--- config.mk ---
export PLATFORM = ihp-sg13g2
export DESIGN_NAME = adc_ddr_capture_gen
export DESIGN_NICKNAME = d
export VERILOG_FILES = /design/src/rtl/adc_ddr_capture_gen.sv
export SDC_FILE = /design/constraint.sdc
export NUM_CORES = 1
export LEC_CHECK = 0
export ABC_AREA = 1
export BUFFER_PORTS_ARGS = -buffer_cell sg13g2_buf_2
export CAP_MARGIN = 15
export CORE_AREA = 20 20 165 182
export DETAILED_ROUTE_END_ITERATION = 8
export DIE_AREA = 0 0 185 202
export PLACE_DENSITY = 0.76
export SLEW_MARGIN = 20
export SYNTH_ARGS = -nofsm -noshare
export SYNTH_HDL_FRONTEND = slang
export SYNTH_SLANG_ARGS = --single-unit
--- constraint.sdc ---
create_clock -name clk -period 1.4 [get_ports clk]
set_input_delay 0.14 -clock clk [delete_from_list [all_inputs] [get_ports clk]]
set_output_delay 0.14 -clock clk [all_outputs]
set_load 0.02 [all_outputs]
--- src/rtl/adc_ddr_capture_gen.sv ---
// DDR ADC capture engine: forwards clk to the ADC, waits out the pipeline latency,
// then packs PIX_NUM {rise,fall} samples into RAM words with a zero-padded tail.
module adc_ddr_capture_gen #(
  parameter int ADC_BITS  = 8,
  parameter int PIX_NUM   = 512,
  parameter int PIPE_DLY  = 4,
  parameter int SPW       = 2,
  parameter int RAM_AW    = 10,
  parameter int BYTE_ADDR = 1
) (
  input  logic                      clk,
  input  logic                      rst_n,
  output logic                      adc_clk_o,
  input  logic [ADC_BITS-1:0]       adc_data_in,
  output logic                      adc_oeb,
  input  logic                      adc_start_in,
  input  logic                      abort_in,
  input  logic [RAM_AW-1:0]         base_addr_in,
  output logic                      busy_o,
  output logic                      adc_done_out,
  output logic                      aborted_o,
  output logic                      overrun_o,
  output logic [15:0]               frame_cnt_o,
  output logic [RAM_AW-1:0]         ram_addr_o,
  output logic [SPW*2*ADC_BITS-1:0] ram_data_o,
  output logic                      ram_wr_o
);

  localparam int SW     = 2 * ADC_BITS;
  localparam int WW     = SPW * SW;
  localparam int LW     = (SPW > 1) ? $clog2(SPW) : 1;
  localparam int STEP_I = (BYTE_ADDR != 0) ? ((WW / 8 > 0) ? WW / 8 : 1) : 1;
  localparam logic [RAM_AW-1:0] STEP = RAM_AW'(STEP_I);

  typedef enum logic [2:0] {
    S_IDLE,
    S_LATENCY,
    S_CAPTURE,
    S_FLUSH,
    S_DONE
  } state_e;

  state_e              state_q, state_d;
  logic [3:0]          dly_q, dly_d;
  logic [15:0]         cnt_q, cnt_d;
  logic [LW-1:0]       lane_q, lane_d;
  logic [WW-1:0]       pack_q, pack_d;
  logic                full_q, full_d;
  logic [RAM_AW-1:0]   addr_q, addr_d;
  logic                wr_q, wr_d;
  logic [WW-1:0]       wdata_q, wdata_d;
  logic [RAM_AW-1:0]   waddr_q, waddr_d;
  logic                done_q, done_d;
  logic                aborted_q, aborted_d;
  logic                overrun_q, overrun_d;
  logic [15:0]         fcnt_q, fcnt_d;

  logic [ADC_BITS-1:0] r_q, f_q, f_sync_q;
  logic [SW-1:0]       sample;
  logic                last_sample;
  logic                abort_take;

  // Falling-edge half is caught on negedge, then moved back onto the posedge grid.
  always_ff @(negedge clk) begin
    f_q <= adc_data_in;
  end

  always_ff @(posedge clk) begin
    r_q      <= adc_data_in;
    f_sync_q <= f_q;
  end

  assign sample      = {r_q, f_sync_q};
  assign last_sample = (cnt_q == 16'(PIX_NUM - 1));
  assign abort_take  = abort_in && ((state_q == S_LATENCY) || (state_q == S_CAPTURE) ||
                                    (state_q == S_FLUSH));

  always_ff @(posedge clk) begin
    if (!rst_n) begin
      state_q   <= S_IDLE;
      dly_q     <= '0;
      cnt_q     <= '0;
      lane_q    <= '0;
      pack_q    <= '0;
      full_q    <= 1'b0;
      addr_q    <= '0;
      wr_q      <= 1'b0;
      wdata_q   <= '0;
      waddr_q   <= '0;
      done_q    <= 1'b0;
      aborted_q <= 1'b0;
      overrun_q <= 1'b0;
      fcnt_q    <= '0;
    end else begin
      state_q   <= state_d;
      dly_q     <= dly_d;
      cnt_q     <= cnt_d;
      lane_q    <= lane_d;
      pack_q    <= pack_d;
      full_q    <= full_d;
      addr_q    <= addr_d;
      wr_q      <= wr_d;
      wdata_q   <= wdata_d;
      waddr_q   <= waddr_d;
      done_q    <= done_d;
      aborted_q <= aborted_d;
      overrun_q <= overrun_d;
      fcnt_q    <= fcnt_d;
    end
  end

  always_comb begin
    state_d   = state_q;
    dly_d     = dly_q;
    cnt_d     = cnt_q;
    lane_d    = lane_q;
    pack_d    = pack_q;
    full_d    = 1'b0;
    addr_d    = addr_q;
    wr_d      = 1'b0;
    wdata_d   = wdata_q;
    waddr_d   = waddr_q;
    done_d    = 1'b0;
    aborted_d = 1'b0;
    overrun_d = overrun_q;
    fcnt_d    = fcnt_q;

    // A completed (or final partial) word is written one cycle after it fills.
    if (full_q) begin
      wr_d    = 1'b1;
      wdata_d = pack_q;
      waddr_d = addr_q;
      addr_d  = addr_q + STEP;
    end

    if (adc_start_in && (state_q != S_IDLE)) begin
      overrun_d = 1'b1;
    end

    case (state_q)
      S_IDLE: begin
        if (adc_start_in) begin
          state_d = S_LATENCY;
          addr_d  = base_addr_in;
          dly_d   = '0;
          cnt_d   = '0;
          lane_d  = '0;
          pack_d  = '0;
        end
      end
      S_LATENCY: begin
        if (dly_q == 4'(PIPE_DLY - 1)) begin
          state_d = S_CAPTURE;
        end else begin
          dly_d = dly_q + 4'd1;
        end
      end
      S_CAPTURE: begin
        // Lane 0 starts a fresh word, so a short tail leaves its upper lanes zero.
        if (lane_q == '0) begin
          pack_d = '0;
        end
        for (int i = 0; i < SPW; i++) begin
          if (lane_q == LW'(i)) begin
            pack_d[i*SW +: SW] = sample;
          end
        end
        full_d = (lane_q == LW'(SPW - 1)) || last_sample;
        lane_d = (lane_q == LW'(SPW - 1)) ? '0 : lane_q + LW'(1);
        cnt_d  = cnt_q + 16'd1;
        if (last_sample) begin
          state_d = S_FLUSH;
        end
      end
      S_FLUSH: begin
        state_d = S_DONE;
      end
      S_DONE: begin
        done_d  = 1'b1;
        fcnt_d  = fcnt_q + 16'd1;
        state_d = S_IDLE;
      end
      default: begin
        state_d = S_IDLE;
      end
    endcase

    // The write already on the bus finishes; anything still pending is dropped.
    if (abort_take) begin
      state_d   = S_IDLE;
      aborted_d = 1'b1;
      full_d    = 1'b0;
      wr_d      = 1'b0;
      addr_d    = addr_q;
      wdata_d   = wdata_q;
      waddr_d   = waddr_q;
    end
  end

  assign adc_clk_o    = clk;
  assign adc_oeb      = 1'b0;
  assign busy_o       = (state_q != S_IDLE);
  assign adc_done_out = done_q;
  assign aborted_o    = aborted_q;
  assign overrun_o    = overrun_q;
  assign frame_cnt_o  = fcnt_q;
  assign ram_addr_o   = waddr_q;
  assign ram_data_o   = wdata_q;
  assign ram_wr_o     = wr_q;

endmodule

==> metrics.md, run 1 <==
| Metric | Value |
|---|---|
| Outcome | `finished, violations left` |
| Failing checks | `max-fanout violations, negative setup slack` |
| Initial antenna violation count | `0` |
| Worst r2r src | `state_q[1]$_SDFFE_PP0P_` |
| H-tree depth | `5` |
| Post-Synthesis Cells | `642` |
| Die X | `around 190 um` |
| Seq/Total Area, Yosys | `approximately 65%` |
| Dpl cell area | `13800 um^2` |
| Crit. End Element | `flop` |
| Multi-input logic area | `3400 um^2` |
| VDD IR max | `between 10000 and 15000 uV` |
| N_diodes | `0` |
| GP Congestion | `0.495` |
| Synth top area share | `65.1%` |
| DR vias/cell | `between 5 and 6` |
| Final hold vios | `0` |
| Synth Area per Inst | `17.9 um^2` |
| Worst Setup Start Kind | `flop` |
| Place WS | `-0.0453 ns` |
| DRC viols | `0` |
| Max Cap Violations | `0` |
| Starting Density | `50.2%` |
| Area delta synth->final | `37.9%` |
| Pin count of the biggest net entering global routing | `17` |
| Fmax | `around 0.7 GHz` |
| Global-route wire length before repair | `32500 um` |
| Final setup viols | `4` |
| GR Util Metal4 | `0%` |
| Cell taking the most area after synthesis | `dfrbpq_1` |
| Synth top area cells | `dfrbpq_1 65%, a21oi_1 5.6%, o21ai_1 5.3%` |
| CORE AREA | `22900 um^2` |
| CTS Buf Count | `approximately 50` |
| R2R Setup Slk | `-0.06 ns` |
| Total GRT Usage | `under 10%` |
| IO Count | `87` |
| WP data required | `about 1.6 ns` |
| WL final | `21100 um` |
| Vias | `a little over 5000` |
| Metal3 Use GR | `around 11%` |
| CP startpoint | `state_q[1]$_SDFFE_PP0P_` |
| Setup CP Type | `flop to flop` |
| R2R depth | `11` |
| YS warnings | `1` |
| DP Wirelength | `15300 um` |
| Tightest Pin Transition | `0.210 ns` |
| Standard-cell rows | `42` |
| Power Density | `806 nW/um^2` |
| Skew-Pair Late Insertion Delay | `about 0.38 ns` |
| Final worst slack | `-0.0583 ns` |
| Max clock buf depth | `3` |
| CTS clk-pin slew, worst paths | `0.02 ns` |
| Root buf cell | `buf_8` |
| Ys flop type | `dfrbpq_1` |
| RSZ-0062 raised after global routing | `yes` |
| RR Endpoint | `frame_cnt_o[14]$_SDFFE_PN0P_` |
| Lkg Pwr | `553 nW` |
| Avg WL per Cell | `20.6 um` |
| NumNets Final | `approximately 1000` |
| Clock Skew | `0.0241 ns` |
| Initial DRC Count | `276` |
| Crit path arrival time | `1.70 ns` |
| Mapped cell area | `about 12000 um^2` |
| Pins Over Slew Limit | `0` |
| # port buffers | `between 80 and 90` |
| Share of cells above drive strength 1 | `19.6%` |
| N_taps | `0` |
| Grt peak-use layer | `Metal2` |
| Gr ovfl total | `0` |
| Vias in the first global route | `5186` |
| Tcrit/Tclk final | `104%` |
| Register Area | `7500 um^2` |
| DIE AREA | `37400 um^2` |
| CTS tree | `done` |
| Filler cells | `1031` |
| Flops & latches, synth | `153` |
| Post-layout instance area | `15900 um^2` |
| Min-Delay Path Class | `primary input to flop` |
| Setup TNS | `-0.186 ns` |
| Min Tclk post-route | `1.46 ns` |
| Final ANT Viol Nets | `0` |
| Metal2 Use GR | `19.7%` |
| Die H | `202 um` |
| Yosys cell types | `28` |
| Pins over their fanout limit | `1` |
| Slew headroom | `91.6%` |
| DRT Pass-1 Iters | `4` |
| Worst setup path end | `frame_cnt_o[14]$_SDFFE_PN0P_` |
| CP max FO | `4` |
layout by cell type (no fill, tap or decap), drive strengths merged:
master and instances:
a21o 6, tielo 1, nand2 43, dfrbpq 153
inv 102, and2 1, buf 239, dlygate4sd3 12
nor2b 8, nand3 9, nor4 3, tiehi 153
nand3b 2, and3 1, nand2b 5, o21ai 67
nor2 79, nor3 26, xnor2 5, a21oi 71
nand4 7, a221oi 2, a22oi 29
area by class of cell:
type | instances | area share [%]
tie cells | 154 | 7.03
flip-flops and latches | 153 | 47.2
inverters | 88 | 3.07
clock inverters | 14 | 0.480
multi-input cells | 364 | 21.4
clock buffers | 53 | 9.66
repair buffers | 198 | 11.2
repair_timing:
item	CTS	global route
setup buffers	14	11
pin swaps	8	18
endpoints found under the setup margin	6	79
hold buffers	12	0
cloned	0	0
gates resized for setup	6	39
hold endpoints to repair	15	0
critical path: stages, from the launching register on:
cell and delay, ns:
dfrbpq_2 0.18, nor2_2 0.07, nand2_2 0.08, nor3_2 0.08
nand4_1 0.15, nor3_2 0.12, nand4_1 0.17, nor3_2 0.16
buf_1 0.11, and2_2 0.11, nor2_2 0.04, nor2_1 0.05
logic make-up after synthesis:
kind of cell,after synthesis,synth area share [%]
other,2,0.126
buffers and inverters,123,6.35
XOR/XNOR,5,0.630
AO/OA/AOI/OAI,175,14.5
AND/OR/NAND/NOR,184,13.3
flip-flops,153,65.1
through the flow:
step / instances / util (%) / hold slack, ns / total power [mW]
final: 1024 / 69.3 / 0.0393 / 12.8
after global placement: 929 / 60.2 / 0.216 / 7.78
after floorplan: 794 / - / 0.172 / 7.32
after CTS: 1020 / 68.5 / 0.0313 / 12.8
after detailed placement: 929 / 60.2 / 0.216 / 7.82
after global routing: 1024 / 69.3 / 0.0352 / 13.2
sequential cells by signal, indices dropped and copies added, names as in the netlist, 10 cells and up:
signal,flops
pack_q,32
frame_cnt_o,16
ram_data_o,32
addr_q,10
cnt_q,16
ram_addr_o,10
power by group:
| part | switching (mW) | internal, mW | total [mW] |
|---|---|---|---|
| Clock | 1.54 | 3.45 | 4.99 |
| Sequential | 0.140 | 6.35 | 6.49 |
| Combinational | 0.855 | 0.469 | 1.32 |
| Total | 2.54 | 10.3 | 12.8 |
Yosys cell counts, types with 3 or more instances:
| cell | instances |
|---|---|
| nor2b_1 | 5 |
| nand3_1 | 9 |
| a21oi_1 | 71 |
| o21ai_1 | 67 |
| nand2_1 | 41 |
| nand4_1 | 7 |
| nor2b_2 | 3 |
| xnor2_1 | 5 |
| nor2_1 | 78 |
| buf_1 | 34 |
| nor3_2 | 3 |
| inv_1 | 89 |
| nor3_1 | 23 |
| dfrbpq_1 | 153 |
| a21o_1 | 6 |
| a22oi_1 | 29 |
| nand2b_1 | 4 |
worst min-delay path by stage:
| stage | start | endpoint | slack [ns] | cells past startpoint |
|---|---|---|---|---|
| detailed placement | clk | adc_clk_o | 0.22 | 1 |
| floorplan | adc_data_in[0] | r_q[0]$_DFF_P_ | 0.17 | 0 |
| global route | base_addr_in[4] | addr_q[4]$_SDFFE_PN0N_ | 0.04 | 4 |
| global placement | clk | adc_clk_o | 0.22 | 1 |
| CTS | base_addr_in[6] | addr_q[6]$_SDFFE_PN0N_ | 0.03 | 3 |
| finish | base_addr_in[6] | addr_q[6]$_SDFFE_PN0N_ | 0.04 | 3 |
per-layer routing:
layer	wire [um]	vias to the layer above
Metal2	12100	2227
Metal4	691	2
Metal5	0	-
Metal1	-	2862
Metal3	8280	103
Power figures use the tool's default switching activity.
==> run 2: changes to the inputs <==
--- a/config.mk
+++ b/config.mk
@@ -5,13 +5,12 @@
 export SDC_FILE = /design/constraint.sdc
 export NUM_CORES = 1
 export LEC_CHECK = 0
-export ABC_AREA = 1
 export BUFFER_PORTS_ARGS = -buffer_cell sg13g2_buf_2
 export CAP_MARGIN = 15
-export CORE_AREA = 20 20 165 182
+export CORE_AREA = 20 20 169 186
 export DETAILED_ROUTE_END_ITERATION = 8
-export DIE_AREA = 0 0 185 202
-export PLACE_DENSITY = 0.76
+export DIE_AREA = 0 0 189 206
+export PLACE_DENSITY = 0.77
 export SLEW_MARGIN = 20
 export SYNTH_ARGS = -nofsm -noshare
 export SYNTH_HDL_FRONTEND = slang
==> run 2 against run 1 <==
- the flow finishes with violations (max-fanout violations)
- area after synthesis grew 7.3%
- clock skew rose by 0.025 ns
- die area up 4.2%
- largest cell class unchanged
==> metrics.md, run 2 <==
| Metric | Value |
|---|---|
| Fmax | `0.767 GHz (+12%)` |
| Max clock buf depth | `3 (unchanged)` |
| DR vias/cell | `5.48 (+8.0%)` |
| # port buffers | `85 (unchanged)` |
| Die X | `189 um (+2.2%)` |
| Synth top area cells | `dfrbpq_1 61%, a21oi_1 5.7%, nand3_1 5.4%` |
| Crit. End Element | `flop` |
| Power Density | `751 nW/um^2 (-6.8%)` |
| Final ANT Viol Nets | `0 (unchanged)` |
| Clock Skew | `0.0492 ns (+0.0251 ns)` |
| H-tree depth | `5 (unchanged)` |
| Setup CP Type | `flop to flop` |
| Commonest cells in the netlist | `153 x dfrbpq_1, 79 x nand2_1, 78 x a21oi_1` |
| VDD IR max | `14300 uV (+17%)` |
| Pins Over Slew Limit | `0 (unchanged)` |
| Yosys cell types | `36 (+29%)` |
| Pins over their fanout limit | `1 (unchanged)` |
| Lkg Pwr | `612 nW (+11%)` |
| Vias | `5478 (+5.5%)` |
| WL final | `22400 um (+6.4%)` |
| YS warnings | `1 (unchanged)` |
| Avg WL per Cell | `22.4 um (+9.0%)` |
| CTS Buf Count | `49 (unchanged)` |
| Max Cap Violations | `0 (unchanged)` |
| Tightest Pin Transition | `0.338 ns (+0.127 ns)` |
| Fin util | `66.5% (-2.8 points)` |
| Pin count of the biggest net entering global routing | `17 (unchanged)` |
| Worst Setup Start Kind | `flop` |
| Mapped cell area | `12400 um^2 (+7.3%)` |
| DRT Pass-1 Iters | `4 (unchanged)` |
| WP data required | `1.64 ns (about the same)` |
| Skew-Pair Late Insertion Delay | `0.40 ns (+0.02 ns)` |
| Dpl cell area | `14200 um^2 (+3.1%)` |
| Min-Delay Path Class | `primary input to flop` |
| Final hold vios | `0 (unchanged)` |
| CTS tree | `done` |
| CORE AREA | `24200 um^2 (+5.4%)` |
| Synth top area share | `60.6% (-4.4 points)` |
| Wire length on Metal2 | `11800 um (-2.6%)` |
| Vias in the first global route | `5701 (+9.9%)` |
| Min Tclk post-route | `1.30 ns (-0.155 ns)` |
| Area delta synth->final | `30.1%` |
| Initial antenna violation count | `0 (unchanged)` |
| N_taps | `0 (unchanged)` |
| Root buf cell | `buf_8` |
| GP Congestion | `0.507 (+2.4%)` |
| Crit path arrival time | `1.54 ns (-0.16 ns)` |
| DRC viols | `0 (unchanged)` |
| Seq/Total Area, Yosys | `60.6% (-4.4 points)` |
| Filler cells | `1149 (+11%)` |
| Flops & latches, synth | `153 (unchanged)` |
| Tcrit/Tclk final | `93.1% (-11 points)` |
| Hold path depth | `4 (+1)` |
| Metal4 routed WL | `745 um (+7.8%)` |
| CTS clk-pin slew, worst paths | `0.03 ns (about the same)` |
| Failing checks | `max-fanout violations` |
| Wire length on Metal3 | `9900 um (+20%)` |
| Initial DRC Count | `279 (+1.1%)` |
| Slew headroom | `86.5% (-5.1 points)` |
| Die H | `206 um (+2.0%)` |
| Hold WS | `0.0737 ns (+0.0344 ns)` |
| CP max FO | `6 (+2)` |
| Gr ovfl total | `0 (unchanged)` |
| Post-layout instance area | `16100 um^2 (+1.2%)` |
| Standard-cell rows | `43 (+2.4%)` |
| Outcome | `finished, violations left` |
| Global-route wire length before repair | `35800 um (+10%)` |
| Final setup viols | `0 (-4)` |
| NumNets Final | `1015 (-2.3%)` |
| Starting Density | `51.1% (+0.90 points)` |
| Post-Synthesis Cells | `669 (+4.2%)` |
| Share of cells above drive strength 1 | `15.6% (-4.0 points)` |
| # Post-CTS Setup Buffers | `0 (-14)` |
| Total GRT Usage | `7.93% (+0.46 points)` |
| N_diodes | `0 (unchanged)` |
| IO Count | `87 (unchanged)` |
| Cell taking the most area after synthesis | `dfrbpq_1` |
| DIE AREA | `38900 um^2 (+4.2%)` |
| Top-count cell post-synth | `dfrbpq_1` |
| Ys flop type | `dfrbpq_1` |
| DP Wirelength | `16700 um (+9.5%)` |
| R2R depth | `6 (-5)` |
| Most frequent cells in the layout | `153 x dfrbpq_1, 153 x tiehi, 95 x buf_2, 78 x nand2_1, 78 x a21oi_1` |
| Synth Area per Inst | `18.5 um^2 (+3.0%)` |
-- run 2: cell types whose count changed after synthesis, moves of 10 or more --
cell | previous run | this run
inv_1 | 89 | 7
nand3_1 | 9 | 73
o21ai_1 | 67 | 16
nand2_1 | 41 | 79
nor2_1 | 78 | 59
buf_2 | 0 | 16
and2_1 | 1 | 16
xor2_1 | 0 | 15
nor3_1 | 23 | 11
nand4_1 | 7 | 17
-- run 2: cell type report --
cell class / instances / area (um^2) / share of cell area, %
tie cells: 154 / 1120 / 6.95
clock buffers: 54 / 1540 / 9.60
clock inverters: 13 / 70.8 / 0.440
inverters: 6 / 32.7 / 0.203
flip-flops and latches: 153 / 7500 / 46.6
multi-input cells: 449 / 4210 / 26.1
repair buffers: 171 / 1620 / 10.1
-- run 2: kinds of logic (layout without fill, tap and decap cells) --
family,count (synthesis),count (layout),share of synthesized area [%]
simple gates,298,298,20.9
flops,153,153,60.6
compound gates,122,122,9.44
buf+inv,65,244,5.30
xor+xnor,22,22,2.58
mux,7,7,1.03
other cells,2,154,0.117
-- run 2: worst paths after layout --
path	end	slack, ns	start
setup / recovery	frame_cnt_o[12]$_SDFFE_PN0P_	0.1	frame_cnt_o[2]$_SDFFE_PN0P_
hold / removal	addr_q[6]$_SDFFE_PN0N_	0.07	base_addr_in[6]
hold reg to reg	ram_data_o[1]$_SDFFE_PN0P_	0.27	pack_q[1]$_SDFFE_PN0P_
setup reg to reg	frame_cnt_o[12]$_SDFFE_PN0P_	0.1	frame_cnt_o[2]$_SDFFE_PN0P_
-- run 2: repair_timing --
| action | CTS | global route |
|---|---|---|
| endpoints found under the hold margin | 17 | 0 |
| endpoints found under the setup margin | 0 | 4 |
| hold buffers | 15 | 0 |
| resized for setup | 0 | 2 |
-- run 2: critical path, stage by stage (launching register included) --
cell and delay [ns]:
dfrbpq_1 0.22, and4_1 0.19, and4_1 0.26, buf_1 0.14, nand4_1 0.15, xnor2_1 0.14, nor2_1 0.08
-- run 2: layer usage --
layer	vias up	share of wire [%]	global-route usage, %
Metal1	2930	-	-
Metal2	2445	53	19.9
Metal3	103	44	12.6
Metal4	0	3.3	0.127
Metal5	-	0	0
-- run 2: power breakdown --
part | internal (mW) | switching (mW)
sequential | 6.12 | 0.0907
clock | 3.47 | 1.53
combinational | 0.314 | 0.556
total | 9.90 | 2.17
-- run 2: through the flow --
stage	TNS [ns]	instances	setup slack [ns]	power [mW]
6_report	0	1000	0.0969	12.1
5_1_grt	-0.0141	1000	-0.0141	12.5
4_1_cts	0	1000	0.0838	12.1
3_5_place_dp	0	920	0.133	7.14
3_3_place_gp	0	920	0.154	7.13
2_1_floorplan	0	821	0.163	6.95
==> run 3: changes to the inputs <==
--- a/config.mk
+++ b/config.mk
@@ -7,10 +7,11 @@
 export LEC_CHECK = 0
 export BUFFER_PORTS_ARGS = -buffer_cell sg13g2_buf_2
 export CAP_MARGIN = 15
-export CORE_AREA = 20 20 169 186
+export CORE_AREA = 17 17 166 183
 export DETAILED_ROUTE_END_ITERATION = 8
-export DIE_AREA = 0 0 189 206
+export DIE_AREA = 0 0 183 200
 export PLACE_DENSITY = 0.77
+export SETUP_SLACK_MARGIN = 0.4
 export SLEW_MARGIN = 20
 export SYNTH_ARGS = -nofsm -noshare
 export SYNTH_HDL_FRONTEND = slang
==> run 3 against run 2 <==
- the flow now finishes without violations
- sequential power hardly changed
- count of clock-buffer cells in the layout is 8 higher
- first-iteration DRC count is 67% higher
- critical path depth is 2 higher
- maximum frequency is 12% higher
- combinational power is 43% higher
- worst hold slack worse by 0.039 ns
- global-route usage is 1.8 points higher
- die area is 6.0% lower
- via count is 17% higher
- critical path type unchanged
==> metrics.md, run 3 (synthesis gave the netlist of run 2 again) <==
| Metric | Value |
|---|---|
| Vias | `6434 (+17%)` |
| Worst Setup Start Kind | `flop` |
| Setup TNS | `0 ns (unchanged)` |
| Standard-cell rows | `43 (unchanged)` |
| Pins over their fanout limit | `0 (-1)` |
| # port buffers | `85 (unchanged)` |
| N_diodes | `0 (unchanged)` |
| Die X | `183 um (-3.2%)` |
| Crit-path cells | `nand3_1 -> buf_2 -> nor2_2 -> buf_1 -> nand4_1 -> buf_1 -> nand4_1 -> nand3_1` |
| Tightest Pin Transition | `0.343 ns (+0.00550 ns)` |
| H-tree depth | `5 (unchanged)` |
| Final hold vios | `0 (unchanged)` |
| Crit. End Element | `flop` |
| Lkg Pwr | `539 nW (-12%)` |
| Final ANT Viol Nets | `0 (unchanged)` |
| Most frequent cells in the layout | `153 x tiehi, 138 x buf_1, 96 x dfrbpq_1, 83 x buf_2, 78 x buf_8` |
| Power Density | `717 nW/um^2 (-4.5%)` |
| Max Cap Violations | `0 (unchanged)` |
| DRC viols | `0 (unchanged)` |
| WP data required | `1.55 ns (-0.09 ns)` |
| Pwr Total | `13.1 mW (+8.4%)` |
| CTS clk-pin slew, worst paths | `0.03 ns (about the same)` |
| Global-route wire length before repair | `40300 um (+12%)` |
| Area delta synth->final | `47.6%` |
| Dpl cell area | `14300 um^2 (+0.29%)` |
| Clock Skew | `0.482 ns (+0.432 ns)` |
| Worst path slowest cell | `dfrbpq_2` |
| Pins Over Slew Limit | `0 (unchanged)` |
| Final worst slack | `0.236 ns (+0.139 ns)` |
| DR vias/cell | `5.69 (+3.9%)` |
| DIE AREA | `36600 um^2 (-6.0%)` |
| N_taps | `0 (unchanged)` |
| Die H | `200 um (-2.9%)` |
| Tcrit/Tclk final | `83.1% (-10 points)` |
| Setup CP Type | `flop to flop` |
| Pin count of the biggest net entering global routing | `9 (-8)` |
| CTS Buf Count | `49 (unchanged)` |
| Share of cells above drive strength 1 | `25.6% (+10 points)` |
| Fmax | `0.859 GHz (+12%)` |
| Starting Density | `51.3% (+0.17 points)` |
| Vias in the first global route | `6085 (+6.7%)` |
| Initial DRC Count | `466 (+67%)` |
| CP max FO | `4 (-2)` |
| Post-layout instance area | `18300 um^2 (+14%)` |
| IO Count | `87 (unchanged)` |
| DRT Pass-1 Iters | `4 (unchanged)` |
| GP Congestion | `0.513 (+1.3%)` |
| Inst Count DP | `922 (+0.22%)` |
| Total GRT Usage | `9.73% (+1.8 points)` |
| Min-Delay Path Class | `flop to flop` |
| Slew headroom | `86.3% (-0.22 points)` |
| Filler cells | `913 (-21%)` |
| Avg WL per Cell | `25.5 um (+14%)` |
| Max clock buf depth | `3 (unchanged)` |
| Min Tclk post-route | `1.16 ns (-0.139 ns)` |
| Outcome | `complete, no violations` |
| WL final | `28800 um (+29%)` |
| Initial antenna violation count | `0 (unchanged)` |
| Root buf cell | `buf_8` |
| RSZ-0062 raised after global routing | `yes` |
| CP max stage delay | `0.18 ns (-0.08 ns)` |
| Final non-filler cell total | `1130 (+13%)` |
| Place WS | `0.166 ns (+0.0332 ns)` |
| CORE AREA | `24100 um^2 (-0.32%)` |
| Crit path arrival time | `1.31 ns (-0.23 ns)` |
| DP Wirelength | `16500 um (-1.4%)` |
| NumNets Final | `1147 (+13%)` |
| VDD IR max | `10400 uV (-28%)` |
| Commonest non-fill, non-tap cell in the layout | `tiehi` |
| Gr ovfl total | `0 (unchanged)` |
| Final setup viols | `0 (unchanged)` |
| CTS tree | `done` |
| Skew-Pair Late Insertion Delay | `0.69 ns (+0.29 ns)` |
## run 3: cell count changes in the layout (fill, tap and decap cells not counted), sizes merged
cell / previous run / this run
buf: 210 / 326
dlygate4sd3: 15 / 29
## run 3: routing by layer
layer / wire length, um / part of all wire [%] / vias to the layer above / track usage, %
Metal5: 0 / 0 / - / 0
Metal1: - / - / 3194 / -
Metal3: 10700 / 37 / 284 / 13.3
Metal4: 2110 / 7.3 / 0 / 1.09
Metal2: 16000 / 55 / 2956 / 26.3
## run 3: worst paths after layout
kind / to / from / depth (start not counted) / slack (ns)
worst max-delay path: cnt_q[12]$_SDFFE_PN0P_ / cnt_q[3]$_SDFFE_PN0P_ / 8 / 0.24
worst min-delay path: ram_data_o[21]$_SDFFE_PN0P_ / pack_q[21]$_SDFFE_PN0P_ / 2 / 0.03
worst max register to register: cnt_q[12]$_SDFFE_PN0P_ / cnt_q[3]$_SDFFE_PN0P_ / 8 / 0.24
worst min register to register: ram_data_o[21]$_SDFFE_PN0P_ / pack_q[21]$_SDFFE_PN0P_ / 2 / 0.03
## run 3: critical path, delay by kind of cell (launching register included)
kind | cells | cell delay (ns)
buf+inv | 3 | 0.33
simple gates | 5 | 0.53
flops | 1 | 0.18
## run 3: metrics by stage
stage / hold slack [ns] / util, %
floorplan: 0.172 / -
global placement: 0.216 / 59.2
detailed placement: 0.216 / 59.2
CTS: 0.00608 / 72.0
global route: 0.0139 / 75.7
finish: 0.0347 / 75.7
## run 3: where the power goes
part / internal (mW) / switching, mW
Sequential: 6.13 / 0.0912
Combinational: 0.562 / 0.682
Clock: 3.93 / 1.70
Total: 10.6 / 2.47
## run 3: final cells by class
type	count	area, um^2	area share [%]
clock buffers	62	1760	9.62
clock inverters	13	70.8	0.388
inverters	6	32.7	0.179
multi-input cells	449	4360	23.9
flip-flops and latches	153	7600	41.6
tie cells	154	1120	6.12
repair buffers	293	3320	18.2
## run 3: repair_timing
item	in CTS	in global routing
setup endpoints to repair	126	93
pin swaps	26	35
setup buffers	55	61
hold buffers	26	3
endpoints found under the hold margin	27	3
gates resized for setup	95	71
cloned	0	0
